$ cat config.mk
export PLATFORM = asap7
export DESIGN_NAME = dm_cache_ctrl
export DESIGN_NICKNAME = d
export VERILOG_FILES = /design/src/rtl/dm_cache_ctrl.sv
export SDC_FILE = /design/constraint.sdc
export NUM_CORES = 2
export LEC_CHECK = 0
export BUFFER_PORTS_ARGS = -buffer_cell BUFx2_ASAP7_75t_R
export CORE_MARGIN = 0.5
export CORE_UTILIZATION = 65
export CORNER = TC
export DETAILED_ROUTE_END_ITERATION = 12
export PLACE_DENSITY_LB_ADDON = 0.1
export SLEW_MARGIN = 20
export SYNTH_ARGS = -nofsm -noshare
export SYNTH_HDL_FRONTEND = slang
export SYNTH_SLANG_ARGS = --single-unit
$ cat constraint.sdc
# times in ps, capacitances in fF
create_clock -name clk -period 1298 [get_ports clk]
set_input_delay 194.7 -clock clk [delete_from_list [all_inputs] [get_ports clk]]
set_output_delay 194.7 -clock clk [all_outputs]
set_load 0.5 [all_outputs]
$ cat src/rtl/dm_cache_ctrl.sv
// Direct-mapped, write-back / write-allocate cache controller with a
// single-beat-per-word backing-memory handshake.
module dm_cache_ctrl #(
    parameter int ADDR_W = 32,
    parameter int DATA_W = 32,
    parameter int LINES  = 16,
    parameter int WORDS  = 4
) (
    input  logic              clk,
    input  logic              rst,
    input  logic [ADDR_W-1:0] Addr,
    input  logic [DATA_W-1:0] DataIn,
    input  logic              Rd,
    input  logic              Wr,
    output logic [DATA_W-1:0] DataOut,
    output logic              Done,
    output logic              Stall,
    output logic              CacheHit,
    output logic              err,
    output logic [ADDR_W-1:0] mem_addr,
    output logic [DATA_W-1:0] mem_wdata,
    output logic              mem_rd,
    output logic              mem_wr,
    input  logic [DATA_W-1:0] mem_rdata,
    input  logic              mem_ack
);

    localparam int WORD_W = $clog2(WORDS);
    localparam int IDX_W  = $clog2(LINES);
    localparam int LA_W   = ADDR_W - 2;
    localparam int TAG_W  = LA_W - WORD_W - IDX_W;

    typedef enum logic [2:0] {
        IDLE      = 3'd0,
        COMPARE   = 3'd1,
        WRITEBACK = 3'd2,
        FILL      = 3'd3,
        FINISH    = 3'd4
    } state_t;

    state_t              state_q, state_d;
    logic [LA_W-1:0]     addr_q, addr_d;
    logic [DATA_W-1:0]   wdata_q, wdata_d;
    logic                op_wr_q, op_wr_d;
    logic [WORD_W-1:0]   beat_q, beat_d;
    logic                err_q, err_d;
    logic [LINES-1:0]    valid_q, valid_d;
    logic [LINES-1:0]    dirty_q, dirty_d;

    logic [DATA_W-1:0]   data_q [LINES][WORDS];
    logic [TAG_W-1:0]    tag_q  [LINES];

    logic                dw_en;
    logic [WORD_W-1:0]   dw_word;
    logic [DATA_W-1:0]   dw_data;
    logic                tag_we;

    logic [WORD_W-1:0]   req_word;
    logic [IDX_W-1:0]    req_idx;
    logic [TAG_W-1:0]    req_tag;
    logic                hit;
    logic                last_beat;

    assign req_word  = addr_q[WORD_W-1:0];
    assign req_idx   = addr_q[WORD_W +: IDX_W];
    assign req_tag   = addr_q[LA_W-1 -: TAG_W];
    assign hit       = valid_q[req_idx] && (tag_q[req_idx] == req_tag);
    assign last_beat = (beat_q == WORD_W'(WORDS - 1));
    assign err       = err_q;

    // Next-state, array write controls and all combinational outputs.
    always_comb begin
        state_d   = state_q;
        addr_d    = addr_q;
        wdata_d   = wdata_q;
        op_wr_d   = op_wr_q;
        beat_d    = beat_q;
        err_d     = 1'b0;
        valid_d   = valid_q;
        dirty_d   = dirty_q;
        dw_en     = 1'b0;
        dw_word   = req_word;
        dw_data   = wdata_q;
        tag_we    = 1'b0;
        Done      = 1'b0;
        CacheHit  = 1'b0;
        DataOut   = {DATA_W{1'b0}};
        Stall     = (state_q != IDLE);
        mem_addr  = {ADDR_W{1'b0}};
        mem_wdata = {DATA_W{1'b0}};
        mem_rd    = 1'b0;
        mem_wr    = 1'b0;

        case (state_q)
            IDLE: begin
                if ((Rd ^ Wr) && (Addr[1:0] == 2'b00)) begin
                    addr_d  = Addr[ADDR_W-1:2];
                    wdata_d = DataIn;
                    op_wr_d = Wr;
                    beat_d  = {WORD_W{1'b0}};
                    state_d = COMPARE;
                end else if (Rd || Wr) begin
                    err_d = 1'b1;
                end else begin
                    state_d = IDLE;
                end
            end
            COMPARE: begin
                beat_d = {WORD_W{1'b0}};
                if (hit) begin
                    Done     = 1'b1;
                    CacheHit = 1'b1;
                    if (op_wr_q) begin
                        dw_en            = 1'b1;
                        dirty_d[req_idx] = 1'b1;
                    end else begin
                        DataOut = data_q[req_idx][req_word];
                    end
                    state_d = IDLE;
                end else if (valid_q[req_idx] && dirty_q[req_idx]) begin
                    state_d = WRITEBACK;
                end else begin
                    state_d = FILL;
                end
            end
            WRITEBACK: begin
                // Victim address is rebuilt from the stored tag, not the request.
                mem_wr    = 1'b1;
                mem_addr  = {tag_q[req_idx], req_idx, beat_q, 2'b00};
                mem_wdata = data_q[req_idx][beat_q];
                if (mem_ack) begin
                    beat_d = beat_q + WORD_W'(1);
                    if (last_beat) begin
                        state_d = FILL;
                    end else begin
                        state_d = WRITEBACK;
                    end
                end else begin
                    state_d = WRITEBACK;
                end
            end
            FILL: begin
                mem_rd   = 1'b1;
                mem_addr = {req_tag, req_idx, beat_q, 2'b00};
                if (mem_ack) begin
                    dw_en   = 1'b1;
                    dw_word = beat_q;
                    dw_data = mem_rdata;
                    beat_d  = beat_q + WORD_W'(1);
                    if (last_beat) begin
                        valid_d[req_idx] = 1'b1;
                        dirty_d[req_idx] = 1'b0;
                        tag_we           = 1'b1;
                        state_d          = FINISH;
                    end else begin
                        state_d = FILL;
                    end
                end else begin
                    state_d = FILL;
                end
            end
            FINISH: begin
                Done = 1'b1;
                if (op_wr_q) begin
                    dw_en            = 1'b1;
                    dirty_d[req_idx] = 1'b1;
                end else begin
                    DataOut = data_q[req_idx][req_word];
                end
                state_d = IDLE;
            end
            default: begin
                state_d = IDLE;
            end
        endcase
    end

    // Control state and per-line valid/dirty bits.
    always_ff @(posedge clk or posedge rst) begin
        if (rst) begin
            state_q <= IDLE;
            addr_q  <= {LA_W{1'b0}};
            wdata_q <= {DATA_W{1'b0}};
            op_wr_q <= 1'b0;
            beat_q  <= {WORD_W{1'b0}};
            err_q   <= 1'b0;
            valid_q <= {LINES{1'b0}};
            dirty_q <= {LINES{1'b0}};
        end else begin
            state_q <= state_d;
            addr_q  <= addr_d;
            wdata_q <= wdata_d;
            op_wr_q <= op_wr_d;
            beat_q  <= beat_d;
            err_q   <= err_d;
            valid_q <= valid_d;
            dirty_q <= dirty_d;
        end
    end

    // Data and tag storage; contents are qualified by valid, so no reset.
    always_ff @(posedge clk) begin
        if (dw_en) begin
            data_q[req_idx][dw_word] <= dw_data;
        end
        if (tag_we) begin
            tag_q[req_idx] <= req_tag;
        end
    end

endmodule

; After elaboration in Yosys (flattened, before gate mapping)
; Memory sizes are Yosys's and may differ from the RTL's.
; Index checks and enable logic that the tools add are counted.
[classes]
n_reduce_logical = 16
eq_ne = 12
magnitude_cmp = 6
n_bitwise = 8
addsub = 1
muxes = 59
[ops]
columns = cell, n
row1 = 32-bit two-way mux, 10
row2 = 32-bit binary-select mux with 2-bit select, 2
row3 = 128-bit two-way mux, 1
row4 = 32-bit one-hot mux with 2 select lines, 2
row5 = 32-bit demux with 2-bit select, 1
row6 = 16-bit two-way mux, 4
row7 = 16-bit one-hot mux with 3 select lines, 1
row8 = 16-bit OR, 2
row9 = 24-bit equality test, 1
row10 = 1-bit two-way mux, 21
row11 = 16-bit AND, 1
row12 = 16-bit NOT, 1
row13 = 3-bit two-way mux, 5
row14 = 3-bit one-hot mux with 4 select lines, 1
row15 = 2-bit two-way mux, 5
row16 = "3-bit greater-or-equal comparator, second input constant", 3
row17 = 2-bit NOT with 3-bit output, 3
row18 = 3-bit nonzero test, 3
row19 = 1-bit binary-select mux with 4-bit select, 2
row20 = "2-bit != test, second input constant", 4
row21 = "3-bit by 2-bit equality test with 1-bit output, second input constant", 2
row22 = 2-bit one-hot mux with 3 select lines, 1
row23 = 3-bit AND reduction, 2
row24 = 1-bit logical AND, 5
row25 = other kinds (19), 19
[totals]
reg_bits = 101
wordCells = 112
inputBits = 101
mem_bits_rw = 2432
mem_count = 2
[mem_list]
columns = name, depth, width, read_ports, rd_clocked_by_memory_dff, write_ports, line_no
row1 = data_q, 16, 128, 1, 0, 1, 50  ; logic [DATA_W-1:0] data_q [LINES][WORDS];
row2 = tag_q, 16, 24, 1, 0, 1, 51  ; logic [TAG_W-1:0] tag_q [LINES];

; Longest topological paths before layout
[depth]
word_depth = 9
depth_mapped = 17
ltp_nobuf = 11

; Least setup slack after synthesis
; No wires, ideal clock.
[synth_timing]
path_kind = register -> output
start = reg addr_q[3]
end = out DataOut[10]
arrival_ps = 494.5
required_ps = 1103.3
path_buffers = 6
path_slack_ps = 608.8
stages_incl_launch_ff = 15
cell_sequence = DFFASRHQNx1 > BUFx12f > BUFx12f > BUFx12f > BUFx4f > OA211x2 > OR4x1 > AOI22x1 > AND5x1 > AND5x1 > AO31x2 > BUFx3 > AND3x1 > BUFx2 > OA21x2
[synth_between]
elab_chain_len = 7
word_cells_on_any_way = 12
[synth_rtl]
columns = element, line_no
row1 = start: declaration, 42  ; logic [LA_W-1:0] addr_q, addr_d;
row2 = start signal: assignment, 182  ; addr_q <= {LA_W{1'b0}};
row3 = start signal: assignment, 191  ; addr_q <= addr_d;
row4 = memory 16 x 128 bit, --
row5 = 32-bit binary-select mux with 2-bit select, "117, 168"
row6 = 32-bit two-way mux (implied by the code) (2 in a row), "117, 168"
row7 = 32-bit two-way mux, "113, 164"
row8 = 32-bit two-way mux, 110  ; if (hit) begin
row9 = 32-bit one-hot mux with 2 select lines (*), 94  ; case (state_q)
row10 = end: declaration, 15  ; output logic [DATA_W-1:0] DataOut,
; Mark *: on every way between the ends. The rest lies on a longest branch, timed or not. The select of a mux whose other input is x is not followed.

; Worst setup path after layout
[layout_timing]
start = reg addr_q[3]
end = out DataOut[21]
; The elaborated chain is that of the path after synthesis.

==> out/metrics.yaml <==
dieArea_um2: 2780
ios: 203
htree_levels: 4
cts_tree: "done"
area_growth_pct: 1.99
setup_tns_ps: 0
grt_setup_unrepaired: "false"
gp_congestion: 0.599
cts.repair.resized: 0
wl_m4_um: 8490
grt_start_max_net_pins: 182
drt-vias-per-instance: 9.97
start_kind: "flip-flop"
core_um2: 2670
synth_cell_type_count: 47
status: "finished, violations left"
hold_viol: 0
cp.arrival_ps: 1004
grt_pass1_vias: 106000
num_vias: 124000
ant_nets: 0
fin_cells: 12400
postSynthCellCount: 12400
tightestPinTransition_ps: 407
layout_common_cells: "2,432 x DFFHQNx1, 2,050 x AOI22x1, 1,444 x NAND2x1"
use_m2_pct: 45.7
synth_seq_cells: 2533
yosys_warnings: 1
drtIter0Drc: 3238
place_area_um2: 1680
timing.fmax_ghz: 0.834
dp.cells: 12100
violations: "max-slew violations"
clock_path_buffers: 3
die_y_um: 52.8
hpwlAfterDp_um: 28600
path_clk_slew_ps: 17
route.m3.wl_um: 23500
grt-busiest-layer: "M2"
drt-pass1-iter-count: 6
timing.final.crit_share_pct: 92.4
async_flop_share_pct: 3.99
n_fill_cell: 12800
cts_setup_buffers: 0
final_common_cell: "DFFHQNx1"
routed_wl_um: 48900
nets: 11800
end_kind: "output port"
track_usage_pct: 20.4
synth_top_area_share_pct: 40.7
hold_class: "reg -> reg"
seq_area_frac_synth_pct: 42.9
fp-row-count: 191
relSlewSlack_pct: -27.3
leakagePower_nw: 1670
wl_per_cell_um: 3.94
finalSetupViolCount: 0
place_worst_setup_slack_ps: 308
clock_sinks: 2533
finalCriticalPeriod_ps: 1199
final_area_um2: 1780
grt_pass1_wl_um: 68900
fin_skew_ps: 21.1
start_util_pct: 65.4
root_buffer: "BUFx16f"
syn_avg_cell_area_um2: 0.141
port_buffers: 200
synth_top_area_cell: "DFFHQNx1"
syn_area_um2: 1740
hold_buffers: 0
overflow: 0
ys.flop_type: "DFFHQNx1"
fin_ws_ps: 98.8
cts_buffers: 138
synth_area_leaders: "DFFHQNx1 41%, AOI22x1 17%, OA211x2 7.9%"
slew_viol_final: 133
power.density_nw_per_um2: 5570
use_m4_pct: 8.41
fin_util_pct: 66.7
cap_violations: 0
insertion_delay_ps: 126
worstPathMaxFanout: 87
dieWidth_um: 52.8
critical_path_class: "reg -> out"
drive_gt1_share_pct: 26.4
n_antenna_cell: 0
ir_worst_vdd_v: 0.00325
post-route-drc-count: 0
m3_usage_pct: 41.3
cp.required_ps: 1103
wl_m2_um: 15200
## flip-flops by register name, summed over array words and instances, names as in the netlist
register / count
beat_q: 2
dirty_q: 16
wdata_q: 32
tag_q: 384
state_q: 3
valid_q: 16
op_wr_q: 1
addr_q: 30
data_q: 2048
err: 1
## worst max-delay path, cell delays in order (launching register included)
cell and delay, ps:
DFFASRHQNx1 103, BUFx10 61, BUFx24 60, BUFx3 82
NAND2x1 31, OA211x2 31, AO21x1 23, OA33x2 28
OA211x2 28, AND5x1 44, AND5x1 51, AO31x2 66
AND3x1 38, BUFx3 44, OA21x2 40, BUFx2 19
## worst paths after layout
path | depth (start not counted) | from | to | slack [ps]
worst max-delay path | 15 | addr_q[3] | DataOut[21] | 99
worst min-delay path | 1 | data_q[10][86] | data_q[10][86] | 51
worst max register to register | 16 | addr_q[3] | data_q[14][46] | 177
worst min register to register | 1 | data_q[10][86] | data_q[10][86] | 51
max in group asynchronous | 3 | rst | valid_q[7] | 1005
min in group asynchronous | 2 | rst | wdata_q[1] | 116
## final cells by class
| type | instances | area [um^2] | area share [%] |
|---|---|---|---|
| timing repair buffer | 482 | 56.3 | 3.17 |
| sequential | 2533 | 747 | 42.1 |
| tie | 103 | 4.51 | 0.254 |
| tap | 575 | 16.8 | 0.944 |
| clock buffer | 210 | 74.4 | 4.19 |
| clock inverter | 39 | 4.16 | 0.234 |
| multi-input combinational | 7369 | 824 | 46.4 |
| inverter | 1104 | 48.8 | 2.74 |
## through the flow
stage,hold WS (ps),total power [mW]
2_1_floorplan,49.7,6.98
3_3_place_gp,50.6,7.59
3_5_place_dp,51.2,7.62
4_1_cts,51.2,9.69
5_1_grt,51.8,10.1
6_report,50.9,9.90
## metal layers
| metal | part of all wire, % | vias to the layer above |
|---|---|---|
| M7 | 0.061 | - |
| M6 | 0.14 | 6 |
| M5 | 3.2 | 36 |
| M4 | 17 | 1022 |
| M3 | 48 | 11200 |
| M2 | 31 | 69300 |
| M1 | - | 42200 |
## kinds of logic after synthesis
group | synth area share (%)
other cells | 0.00502
flops | 42.9
simple gates | 13.1
buf+inv | 9.78
xor+xnor | 0.0644
compound gates | 34.2
## where the power goes
part	internal (mW)	switching, mW	leakage (nW)	total, mW
registers	2.86	0.255	535	3.11
logic	1.97	2.68	1010	4.65
clock network	1.30	0.846	124	2.14
## synth_stat cells, types with 4 or more instances
cell and number:
AND2x2 157, AND3x1 219, AND4x1 7, AND5x1 8, AO211x2 7, AO21x1 642
AO21x2 4, AO221x1 5, AO22x2 7, AO32x1 20, AO32x2 12, AO33x2 18
AOI211x1 11, AOI21x1 36, AOI22x1 2050, BUFx12f 23, BUFx2 908, BUFx3 193
BUFx4f 86, BUFx6f 154, DFFASRHQNx1 101, DFFHQNx1 2432, INVx1 1101, NAND2x1 1444
NAND2x2 52, NOR2x1 67, NOR3x1 9, OA211x2 1173, OA21x2 674, OAI21x1 136
OAI22x1 7, OR2x2 267, OR3x1 290, OR4x1 30, XNOR2x2 7
Note: power is estimated with default switching activity, not from simulation.
